--- src/rtl/axi2per_req_sched.sv ---
// Request-side scheduler of the AXI-to-peripheral bridge: arbitrates single-beat AXI reads/writes
// and issues one peripheral request at a time. Define AXI2PER_SCHED_WRITE_PRIO_EN for fixed write priority.
module axi2per_req_sched #(
  parameter int PER_ADDR_WIDTH = 32,
  parameter int PER_ID_WIDTH   = 5,
  parameter int AXI_ADDR_WIDTH = 32,
  parameter int AXI_DATA_WIDTH = 64,
  parameter int AXI_ID_WIDTH   = 3
) (
  input  logic                        clk_i,
  input  logic                        rst_i,
  input  logic                        axi_slave_ar_valid_i,
  output logic                        axi_slave_ar_ready_o,
  input  logic [AXI_ADDR_WIDTH-1:0]   axi_slave_ar_addr_i,
  input  logic [AXI_ID_WIDTH-1:0]     axi_slave_ar_id_i,
  input  logic                        axi_slave_aw_valid_i,
  output logic                        axi_slave_aw_ready_o,
  input  logic [AXI_ADDR_WIDTH-1:0]   axi_slave_aw_addr_i,
  input  logic [AXI_ID_WIDTH-1:0]     axi_slave_aw_id_i,
  input  logic                        axi_slave_w_valid_i,
  output logic                        axi_slave_w_ready_o,
  input  logic [AXI_DATA_WIDTH-1:0]   axi_slave_w_data_i,
  input  logic [AXI_DATA_WIDTH/8-1:0] axi_slave_w_strb_i,
  output logic                        per_master_req_o,
  input  logic                        per_master_gnt_i,
  output logic [PER_ADDR_WIDTH-1:0]   per_master_add_o,
  output logic                        per_master_we_o,
  output logic [31:0]                 per_master_wdata_o,
  output logic [3:0]                  per_master_be_o,
  output logic [PER_ID_WIDTH-1:0]     per_master_id_o,
  output logic                        trans_req_o,
  output logic                        trans_we_o,
  output logic [AXI_ID_WIDTH-1:0]     trans_id_o,
  output logic [AXI_ADDR_WIDTH-1:0]   trans_add_o,
  input  logic                        trans_r_valid_i
);

  typedef enum logic [1:0] {IDLE, RD_REQ, WR_REQ, WAIT_RESP} state_e;

  state_e                      state_q;
  logic                        req_q;
  logic                        we_q;
  logic [AXI_ADDR_WIDTH-1:0]   addr_q;
  logic [AXI_ID_WIDTH-1:0]     id_q;
  logic [31:0]                 wdata_q;
  logic [3:0]                  be_q;
  logic                        can_grant;
  logic                        rd_elig;
  logic                        wr_elig;
  logic                        grant_rd;
  logic                        grant_wr;
  logic                        lane_hi;

  // Readies are combinational so a grant completes the AXI handshake in the same cycle.
  assign can_grant = (state_q == IDLE) && !rst_i;
  assign rd_elig   = axi_slave_ar_valid_i;
  assign wr_elig   = axi_slave_aw_valid_i && axi_slave_w_valid_i;
  assign lane_hi   = axi_slave_aw_addr_i[2];

`ifdef AXI2PER_SCHED_WRITE_PRIO_EN
  assign grant_rd = can_grant && rd_elig && !wr_elig;
`else
  logic last_wr_q;
  assign grant_rd = can_grant && rd_elig && (!wr_elig || last_wr_q);
`endif
  assign grant_wr = can_grant && wr_elig && !grant_rd;

  always_ff @(posedge clk_i or posedge rst_i) begin
    if (rst_i) begin
      state_q <= IDLE;
      req_q   <= 1'b0;
      we_q    <= 1'b0;
      addr_q  <= '0;
      id_q    <= '0;
      wdata_q <= '0;
      be_q    <= '0;
`ifndef AXI2PER_SCHED_WRITE_PRIO_EN
      last_wr_q <= 1'b1;
`endif
    end else begin
      case (state_q)
        IDLE: begin
          if (grant_rd) begin
            state_q <= RD_REQ;
            req_q   <= 1'b1;
            we_q    <= 1'b1;
            addr_q  <= axi_slave_ar_addr_i;
            id_q    <= axi_slave_ar_id_i;
            wdata_q <= '0;
            be_q    <= 4'hF;
`ifndef AXI2PER_SCHED_WRITE_PRIO_EN
            last_wr_q <= 1'b0;
`endif
          end else if (grant_wr) begin
            state_q <= WR_REQ;
            req_q   <= 1'b1;
            we_q    <= 1'b0;
            addr_q  <= axi_slave_aw_addr_i;
            id_q    <= axi_slave_aw_id_i;
            wdata_q <= lane_hi ? axi_slave_w_data_i[63:32] : axi_slave_w_data_i[31:0];
            be_q    <= lane_hi ? axi_slave_w_strb_i[7:4] : axi_slave_w_strb_i[3:0];
`ifndef AXI2PER_SCHED_WRITE_PRIO_EN
            last_wr_q <= 1'b1;
`endif
          end
        end
        RD_REQ, WR_REQ: begin
          // A completion arriving together with gnt is not ours yet; it is ignored.
          if (per_master_gnt_i) begin
            state_q <= WAIT_RESP;
            req_q   <= 1'b0;
          end
        end
        WAIT_RESP: begin
          if (trans_r_valid_i) state_q <= IDLE;
        end
        default: state_q <= IDLE;
      endcase
    end
  end

  assign axi_slave_ar_ready_o = grant_rd;
  assign axi_slave_aw_ready_o = grant_wr;
  assign axi_slave_w_ready_o  = grant_wr;

  assign per_master_req_o   = req_q;
  assign per_master_add_o   = {addr_q[PER_ADDR_WIDTH-1:2], 2'b00};
  assign per_master_we_o    = we_q;
  assign per_master_wdata_o = wdata_q;
  assign per_master_be_o    = be_q;
  assign per_master_id_o    = '0;

  assign trans_req_o = req_q && per_master_gnt_i;
  assign trans_we_o  = we_q;
  assign trans_id_o  = id_q;
  assign trans_add_o = addr_q;

endmodule

--- config.mk ---
export PLATFORM = ihp-sg13g2
export DESIGN_NAME = axi2per_req_sched
export DESIGN_NICKNAME = d
export VERILOG_FILES = /design/src/rtl/axi2per_req_sched.sv
export SDC_FILE = /design/constraint.sdc
export NUM_CORES = 1
export LEC_CHECK = 0
export ABC_AREA = 1
export BUFFER_PORTS_ARGS = -buffer_cell sg13g2_buf_2
export CAP_MARGIN = 20
export CORE_MARGIN = 20
export CORE_UTILIZATION = 45
export CTS_BUF_LIST = sg13g2_buf_4
export CTS_CLUSTER_DIAMETER = 60
export DETAILED_ROUTE_END_ITERATION = 12
export PLACE_DENSITY = 0.81
export SLEW_MARGIN = 0
export SYNTH_ARGS = -nofsm -noshare
export SYNTH_HDL_FRONTEND = slang
export SYNTH_SLANG_ARGS = --single-unit
--- constraint.sdc ---
create_clock -name clk_i -period 4.05 [get_ports clk_i]
set_input_delay 1.215 -clock clk_i [delete_from_list [all_inputs] [get_ports clk_i]]
set_output_delay 1.215 -clock clk_i [all_outputs]
set_load 0.05 [all_outputs]
# After elaboration in Yosys (flattened, before gate mapping)
# Index checks and enable logic that the tools add are counted.
# word_totals
in_bits	149
output_inout_bits	115
register_bits	76
# classes
reduce_logical	18
eq_ne	6
n_mux	22
# op_table
op	count
32-bit two-way mux	5
4-bit two-way mux	3
2-bit two-way mux	4
1-bit logical AND	7
1-bit two-way mux	6
3-bit two-way mux	2
2-bit one-hot mux with 3 select lines	1
3-bit AND reduction	2
2-bit equality test, second input constant	2
2-bit inequality test, second input constant	2
2-bit nonzero test	2
1-bit logical NOT	3
3-bit inequality test, second input constant	1
2-bit by 1-bit equality test with 1-bit output, second input constant	1
2-bit logical NOT	1
1-bit one-hot mux with 2 select lines	1
2-bit AND reduction	1
2-bit OR reduction	1
1-bit logical OR	1

# Longest topological paths before layout
# Gate-level depths: netlist of the first run.
# logic_depth
ltp_word	9
depth_mapped	9
ltp_nobuf	7

# Least setup slack after synthesis of the first run
# Ideal clock, no wire load.
# synth_path
path_kind	input port to output port
startpoint	input rst_i
endpoint	output axi_slave_w_ready_o
path_stages	8
slack_ns	0.827
required_ns	2.835
t_arrival_ns	2.008
path_buffers	3
path_cell_list	nor3_2 > nand2b_1 > buf_4 > inv_4 > nand2_1 > inv_2 > buf_2 > buf_1
# synth_via
elab_chain_cells	6
word_cells_on_any_way	7
# synth_rtl
element	line_no	rtl
from (decl)	11	input logic rst_i,
1-bit logical NOT (no line) (*)	--	
1-bit logical AND (*)	55	assign can_grant = (state_q == IDLE) && !rst_i;
1-bit logical AND (2 in a row)	64	assign grant_rd = can_grant && rd_elig && (!wr_elig || last_wr_q);
1-bit logical NOT	66	assign grant_wr = can_grant && wr_elig && !grant_rd;
1-bit logical AND (*)	66	
to (decl)	21	output logic axi_slave_w_ready_o,
# Mark *: on every way between the ends. The rest lies on a longest branch, timed or not.

# Worst setup path after layout of the first run
# layout_path
startpoint	input rst_i
endpoint	output axi_slave_aw_ready_o
# layout_via
elab_chain_cells	6
word_cells_on_any_way	7
# layout_rtl
element	line_no	rtl
1-bit logical NOT (no line) (*)	--	
1-bit logical AND (*)	55	
1-bit logical AND (2 in a row)	64	
1-bit logical NOT	66	
1-bit logical AND (*)	66	
to (decl)	17	output logic axi_slave_aw_ready_o,
# Marked as above.

==> run metrics, run 1 <==
pins over their fanout limit 1; Final Cycle Share 78.2%; Setup crit end kind output port; # hold bufs at CTS 0; final worst slack 884 ps; WL Metal3 9950 µm; worst path cell trace buf_2, nor3_2, nand2b_1, inv_4, nand2_1, inv_2, buf_2; Pre-antenna DRT Iters 4; DP HPWL 17100 µm; Slew headroom 86.9%; row count 32; violated checks max-fanout violations; WHS Path Cells 2; die footprint 0.0275 mm²; worst slew pin tran 328 ps; CP max stage delay 230 ps; nets 841; # Post-CTS Setup Buffers 0; clock sink total 76; initial core utilization 47.0%; Slew Viols, Final 0; Clk Latency, worst-skew pair 290 ps; Hold Startpoint per_master_wdata_o[13]; status finished, violations left; initial antenna violation count 0; GPL Wtd Cong 0.670; RR Endpoint trans_add_o[15]; Critical Path Fanout Max 8; io pins 264; clk slew on worst S/H paths 40 ps; Synth top area share 52.3%; Max Clk Rate 316 MHz; minimum clock period 3170 ps; Post-Route WL 19900 µm; FF-to-FF path depth 11; number of nets with antenna violations after routing 0; Most used DFF post-synth dfrbpq_1; Via density 5.41; Fin. Hold Viols 0; Avg WL per Cell 28.7 µm; Critical path buffers and inverters 4; RR Startpoint state_q[1]; Metal4 wire len 223 µm; worst slack, placed 885 ps; Critical Path Slowest Stage Cell nand2b_1; FF+latch count, synth 76; initial DRC count 204; Syn Area/Cell 16.6 µm²; post-cts sizing count 0; area grow syn2layout 33.7%; Worst EP arrival 1950 ps; total power draw 0.00370 W; antenna diode count 0; tap cells 0; P per Cell Area 389 mW/mm²; number of max-cap violations 0; Synth area leader dfrbpq_1; largest vdd supply drop 0.00999 V; vias in the first global route 3986; placed cells 673; DR DRC count 0; global-route wire length before repair 29100 µm; cts bufs inserted 17; reg2reg setup slack 2260 ps; htree depth 4; Netlist Area Pre-Place 0.00712 mm²; clock buffer depth 2; most frequent cells in the layout buf_2 (256), dfrbpq_1 (76), nand2_1 (54); CTS tree done; port bufs 256; family with the most delay on the worst path simple AND/OR/NAND/NOR gates; CP Launch Type input port; top post-synthesis cells by area dfrbpq_1 (52%), mux2_1 (9.2%), nand2_1 (5.5%); Root Buffer buf_4; commonest non-fill, non-tap cell in the layout buf_2; TNS Setup 0 ps; required time of the critical path 2830 ps; critical setup path kind in -> out; die height 166 µm; setup violators final 0; post-synthesis cell type count 22; Hold Path Sink per_master_wdata_o[13]; WL Metal2 9720 µm; Mapped Cells 429; GRT Residual Overflow 0; fraction of layout cells with a size suffix above 1 44.1%; most frequent cell on the critical path buf_2; sequential fraction of the synthesis area 52.3%; Core Area 0.0152 mm²; Die X-Extent 166 µm; RSZ-0062 raised after global routing false; via count 3757; largest net degree at the start of global routing 17; GRT Total Usage 9.48%; Cell Count, Final, Fillers Out 694; Setup Skew 6.94 ps; Leak 418 nW; Synthesis Warnings 1; Min-Delay Path Class reg -> reg
-- cell families after synthesis --
| group | after synthesis | share of synthesized area (%) |
|---|---|---|
| XOR/XNOR | 1 | 0.204 |
| AND/OR/NAND/NOR | 95 | 11.5 |
| buffers and inverters | 110 | 11.8 |
| other | 1 | 0.102 |
| AO/OA/AOI/OAI | 110 | 15.0 |
| multiplexers | 36 | 9.17 |
| flip-flops | 76 | 52.3 |
-- worst register-to-register path: cells and delay by family, from the launching register on --
kind | cells | stage delay, ps
flops | 1 | 240
simple gates | 4 | 490
compound gates | 1 | 100
buf+inv | 6 | 840
-- synth_stat cells (2+ instances only) --
cell,number
buf_1,50
buf_2,10
a21oi_1,37
nand2_1,54
inv_4,2
buf_8,5
nor2_1,3
mux2_1,36
a22oi_1,34
inv_1,41
nand2_2,28
dfrbpq_1,76
o21ai_1,37
nand3_1,7
a21o_1,2
-- routing by layer --
layer / vias to the layer above / GRT usage, % / share of wire, %
Metal4: 0 / 0 / 1.1
Metal5: - / 0 / 0
Metal1: 1970 / - / -
Metal2: 1724 / 21.8 / 49
Metal3: 63 / 16.7 / 50
-- worst max path at each step --
stage,cells after the start,start,to,slack [ps]
finish,7,rst_i,axi_slave_aw_ready_o,880
global route,7,rst_i,axi_slave_aw_ready_o,830
CTS,7,rst_i,axi_slave_aw_ready_o,880
detailed placement,7,rst_i,axi_slave_aw_ready_o,880
global placement,7,rst_i,axi_slave_aw_ready_o,900
floorplan,8,rst_i,axi_slave_w_ready_o,830
-- state kept, by name, indices dropped and copies added (netlist names) --
name / count
trans_add_o: 32
per_master_wdata_o: 32
state_q: 2
per_master_be_o: 4
per_master_req_o: 1
last_wr_q: 1
per_master_we_o: 1
trans_id_o: 3
-- power by group --
group,switching (W),internal (W),total (W)
registers,0.000166,0.00152,0.00168
clock network,0.000167,0.000156,0.000323
logic,0.00122,0.000477,0.00169
-- final cells by class --
| class | count | area [µm²] |
|---|---|---|
| Fill cell | 787 | 5640 |
| Sequential cell | 76 | 3720 |
| Timing Repair Buffer | 304 | 2670 |
| Multi-Input combinational cell | 242 | 2550 |
| Inverter | 44 | 252 |
| Clock buffer | 17 | 247 |
| Tie cell | 7 | 50.8 |
| Clock inverter | 4 | 21.8 |
-- through the flow --
step           hold slack, ps  utilization, %  instance area, µm²
2_1_floorplan             292               -                7170
3_5_place_dp              278            61.0                9250
6_report                  288            62.8                9520
5_1_grt                   303            62.8                9520
3_3_place_gp              276            61.0                9250
4_1_cts                   290            62.8                9520
Note: power is estimated with default switching activity, not from simulation.
==> inputs of run 2 (changes only) <==
ABC_AREA = 0   (was 1)
clock period = 3.25 ns   (was 4.05 ns; I/O delays follow)
==> run 2 against run 1 <==
Net effect: the run still ends with max-fanout violations unresolved; clock power up 22%; area after synthesis up 0.13%; core utilization down 0.89 points; combinational power up 14%; largest cell class unchanged; setup slack worse by 290 ps; final cell count down 1.4%.
==> run metrics, run 2 <==
largest net degree at the start of global routing 17; violated checks max-fanout violations; Post-Route WL 19300 µm; sequential share of power 46.6%; via count 3684; number of nets with antenna violations after routing 0; Via density 5.39; total power draw 0.00436 W; Worst EP arrival 1680 ps; DR DRC count 0; Psw 0.00176 W; final design utilization 61.9%; status finished, violations left; Setup Skew 3.93 ps; clock sink total 76; Netlist Area Pre-Place 0.00713 mm²; Die X-Extent 166 µm; Min-Delay Path Class reg -> reg; Metal3 usage 18.7%; # hold bufs at CTS 0; nets 831; area grow syn2layout 31.6%; Most used DFF post-synth dfrbpq_1; Max Clk Rate 377 MHz; die height 166 µm; vias in the first global route 4105; global-route wire length before repair 28800 µm; Synth area leader dfrbpq_1; Synth top cells by count dfrbpq_1 (76), nor2_1 (66), buf_1 (41); Critical Path Fanout Max 8; Core Area 0.0152 mm²; port bufs 256; cell-internal power 0.00260 W; most used routing layer Metal3; die footprint 0.0275 mm²; Metal4 usage 0%; Switching Fraction 40.3%; Final Cycle Share 81.7%; GRT Total Usage 9.28%; grt Metal2 use 18.3%; Critical Path Slowest Stage Cell and3_1; Avg WL per Cell 28.3 µm; clock buffer depth 2; setup violators final 0; commonest non-fill, non-tap cell in the layout buf_2; DP HPWL 16500 µm; initial DRC count 130; pins over their fanout limit 1; GPL Wtd Cong 0.655; Root Buffer buf_4; Critical path buffers and inverters 2; tap cells 0; post-synthesis cell type count 23; most frequent cells in the layout buf_2 (258), dfrbpq_1 (76), nor2_1 (66); sequential fraction of the synthesis area 52.2%; required time of the critical path 2270 ps; Leak 430 nW; worst path cell trace buf_2, nor3_2, and3_1, buf_2; Syn Area/Cell 16.9 µm²; minimum clock period 2650 ps; largest vdd supply drop 0.00586 V; Cell Count, Final, Fillers Out 684; Synth top area share 52.2%; post-cts sizing count 0; initial core utilization 47.1%; # Post-CTS Setup Buffers 0; CP max stage delay 290 ps; RSZ-0062 raised after global routing false; TNS Setup 0 ps; combinational share of power 44.3%; antenna diode count 0; Slew headroom 82.4%; initial antenna violation count 0; fraction of layout cells with a size suffix above 1 40.6%; Mapped Cells 421; placed cells 663; most frequent cell on the critical path buf_2; clock share of power 9.0%; Pre-antenna DRT Iters 4; Synthesis Warnings 1; Slew Viols, Final 0; P per Cell Area 465 mW/mm²; Fin. Hold Viols 0; Clk Latency, worst-skew pair 280 ps; critical setup path kind in -> out; top-count cell post-synth dfrbpq_1; io pins 264; family with the most delay on the worst path simple AND/OR/NAND/NOR gates; row count 32; top post-synthesis cells by area dfrbpq_1 (52%), mux2_1 (9.2%), nor2_1 (6.7%); cts bufs inserted 17; FF+latch count, synth 76; Setup crit end kind output port; CTS tree done; worst slew pin tran 441 ps; number of max-cap violations 0; htree depth 4; clk slew on worst S/H paths 40 ps; CP Launch Type input port; GRT Residual Overflow 0
==> run 2: path summary, 6_finish.rpt <==
kind | from | end | slack (ps) | cells past startpoint
worst max-delay path | rst_i | axi_slave_aw_ready_o | 600 | 4
worst min-delay path | per_master_wdata_o[31] | per_master_wdata_o[31] | 310 | 2
worst max register to register | state_q[0] | trans_add_o[7] | 1760 | 7
worst min register to register | per_master_wdata_o[31] | per_master_wdata_o[31] | 310 | 2
max in group asynchronous | rst_i | per_master_we_o | 1570 | 5
min in group asynchronous | rst_i | trans_add_o[8] | 1030 | 2
==> run 2: worst reg2reg max path, stage delays in order (launching register included) <==
cell and delay [ps]:
dfrbpq_1 240, nor3_2 180, nand3_1 160, buf_1 140, buf_1 160, buf_1 170, buf_1 170, o21ai_1 140
==> run 2: routing by layer <==
metal,wire length [µm],up-vias
Metal3,10900,39
Metal4,139,4
Metal5,19,-
Metal1,-,1952
Metal2,8250,1689
==> run 2: cell families (layout without fill, tap and decap cells) <==
family	Yosys count	count (layout)	share of synthesized area, %
and+or+nand+nor	124	124	14.0
muxes	36	36	9.16
xor gates and xnor gates	1	1	0.204
AOI/OAI and AO/OA	77	77	10.9
DFF	76	76	52.2
other	1	7	0.102
buffers and inverters	106	363	13.4
==> run 2: cell type report <==
type	count	area [µm²]
inverters	38	209
fillers	760	5770
tie cells	7	50.8
clock inverters	4	21.8
repair buffers	304	2690
clock buffers	17	247
multi-input cells	238	2440
flip-flops and latches	76	3720
==> run 2: power by group through the flow <==
stage / logic, W / clock network [W] / registers (W)
6_report: 0.00193 / 0.000395 / 0.00203
2_1_floorplan: 0.000723 / 0 / 0.00268
3_5_place_dp: 0.00194 / 0 / 0.00205
4_1_cts: 0.00194 / 0.000405 / 0.00204
5_1_grt: 0.00202 / 0.000441 / 0.00207
3_3_place_gp: 0.00192 / 0 / 0.00203
==> run 2: per-stage QoR <==
step                area [µm²]  hold WS, ps  setup slack (ps)
finish                    9380          315               596
global placement          9120          301               638
detailed placement        9120          306               602
floorplan                 7170          299               631
CTS                       9380          320               603
global route              9380          329               549
==> inputs of run 3 (changes only) <==
ABC_AREA = 1   (was 0)
CORE_UTILIZATION = 42   (was 45)
PLACE_DENSITY = 0.79   (was 0.81)
clock period = 2.14 ns   (was 3.25 ns; I/O delays follow)
==> run 3 against run 2 <==
Net effect: the run still ends with max-fanout violations unresolved; sequential cell count unchanged; first-iteration DRC count is 19% higher; register-to-register slack got worse by 1100 ps; sequential power is 57% higher; clock power is 53% higher; core utilization is 2.9 points lower; die area rose by 5.3%; final cell count is 1.9% higher; non-clock buffer count increased by 3; largest power group is now combinational cells; highest routed layer is now Metal4.
==> run metrics, run 3 (synthesis results as in run 1) <==
most frequent cells in the layout buf_2 (259), dfrbpq_1 (76), nand2_1 (54); critical setup path kind in -> out; setup violators final 0; via count 3758; Avg WL per Cell 29.3 µm; clk slew on worst S/H paths 40 ps; reg2reg setup slack 640 ps; area grow syn2layout 34.1%; Max Clk Rate 520 MHz; CP Launch Type input port; Post-Route WL 20400 µm; family with the most delay on the worst path buffers and inverters; Reg area 0.00372 mm²; P per Cell Area 733 mW/mm²; Metal4 wire len 221 µm; RR Endpoint trans_add_o[16]; WL Metal3 10400 µm; vias in the first global route 3952; Core Area 0.0162 mm²; die footprint 0.0290 mm²; clock sink total 76; Setup crit end kind output port; grt Metal2 use 21.1%; number of max-cap violations 0; Cell Count, Final, Fillers Out 697; largest vdd supply drop 0.00795 V; Metal4 usage 0%; Critical path buffers and inverters 4; initial DRC count 155; tap cells 0; Final Cycle Share 89.9%; Clk Latency, worst-skew pair 270 ps; Psw 0.00293 W; Die X-Extent 170 µm; Via density 5.39; commonest non-fill, non-tap cell in the layout buf_2; CTS tree done; worst path cell trace buf_2, nor3_2, nand2b_1, inv_4, nand2_1, inv_2, buf_2; initial antenna violation count 0; required time of the critical path 1500 ps; io pins 264; clock buffer depth 2; TNS Setup 0 ps; Switching Fraction 41.9%; Leak 485 nW; # Post-CTS Setup Buffers 0; most frequent cell on the critical path buf_2; placed cells 676; most used routing layer Metal2; cts bufs inserted 17; Metal3 usage 16.3%; combinational share of power 45.8%; clock share of power 8.7%; worst slew pin tran 251 ps; pins over their fanout limit 1; cell-internal power 0.00407 W; Multi-input gate area 0.00255 mm²; nets 844; Hold Path Sink per_master_wdata_o[9]; fraction of layout cells with a size suffix above 1 44.5%; Setup Skew 5.01 ps; largest net degree at the start of global routing 17; violated checks max-fanout violations; Worst EP arrival 1280 ps; WHS Path Cells 2; Pre-antenna DRT Iters 4; WL Metal2 9830 µm; global-route wire length before repair 29200 µm; Slew Viols, Final 0; sequential share of power 45.5%; initial core utilization 44.1%; port bufs 256; Critical Path Fanout Max 4; Min-Delay Path Class reg -> reg; worst slack, placed 206 ps; CP max stage delay 160 ps; GRT Total Usage 9.21%; htree depth 4; Slew headroom 90.0%; post-cts sizing count 0; RSZ-0062 raised after global routing false; Root Buffer buf_4; Critical Path Slowest Stage Cell buf_2; # hold bufs at CTS 0; status finished, violations left; fillers 852; GRT Residual Overflow 0; RR Startpoint state_q[1]; number of nets with antenna violations after routing 0; antenna diode count 0; DP HPWL 17500 µm; Fin Hold WS 290 ps; Hold Startpoint per_master_wdata_o[9]; DR DRC count 0; final worst slack 216 ps; GPL Wtd Cong 0.625; row count 33; minimum clock period 1920 ps; FF-to-FF path depth 10; Fin. Hold Viols 0; die height 170 µm; final design utilization 59.1%
-- run 3: cell type report --
cell class,count,area share [%]
Timing Repair Buffer,307,28.3
Tie cell,7,0.532
Multi-Input combinational cell,242,26.7
Clock inverter,4,0.228
Sequential cell,76,39.0
Inverter,44,2.66
Clock buffer,17,2.58
-- run 3: through the flow --
step / total power (W) / area (µm²)
finish: 0.00700 / 9550
global route: 0.00730 / 9550
CTS: 0.00703 / 9550
detailed placement: 0.00642 / 9280
global placement: 0.00636 / 9280
floorplan: 0.00545 / 7170
-- run 3: worst reg2reg max path, stage delays in order (launching register included) --
cell	delay, ps
dfrbpq_1	220
nor3_2	130
nand2b_1	130
inv_4	50
nand2_1	80
inv_2	70
buf_1	170
buf_1	190
buf_1	200
a22oi_1	100
nand2_1	50
-- run 3: power groups by stage --
stage | Clock, W | Sequential (W) | Combinational (W)
CTS | 0.000624 | 0.00319 | 0.00322
global route | 0.000684 | 0.00324 | 0.00338
global placement | 0 | 0.00318 | 0.00317
floorplan | 0 | 0.00419 | 0.00126
finish | 0.000606 | 0.00318 | 0.00321
detailed placement | 0 | 0.00320 | 0.00322
-- run 3: worst max path at each step --
stage                from                   end  slack, ps  depth (start not counted)
global route        rst_i   axi_slave_w_ready_o        160                          7
finish              rst_i  axi_slave_aw_ready_o        220                          7
floorplan           rst_i   axi_slave_w_ready_o         60                          8
global placement    rst_i  axi_slave_aw_ready_o        250                          7
CTS                 rst_i  axi_slave_aw_ready_o        210                          7
detailed placement  rst_i       trans_add_o[16]        210                         11
-- run 3: metal layers --
| layer | vias up | part of all wire (%) |
|---|---|---|
| Metal2 | 1732 | 48 |
| Metal3 | 42 | 51 |
| Metal4 | 0 | 1.1 |
| Metal5 | - | 0 |
| Metal1 | 1984 | - |
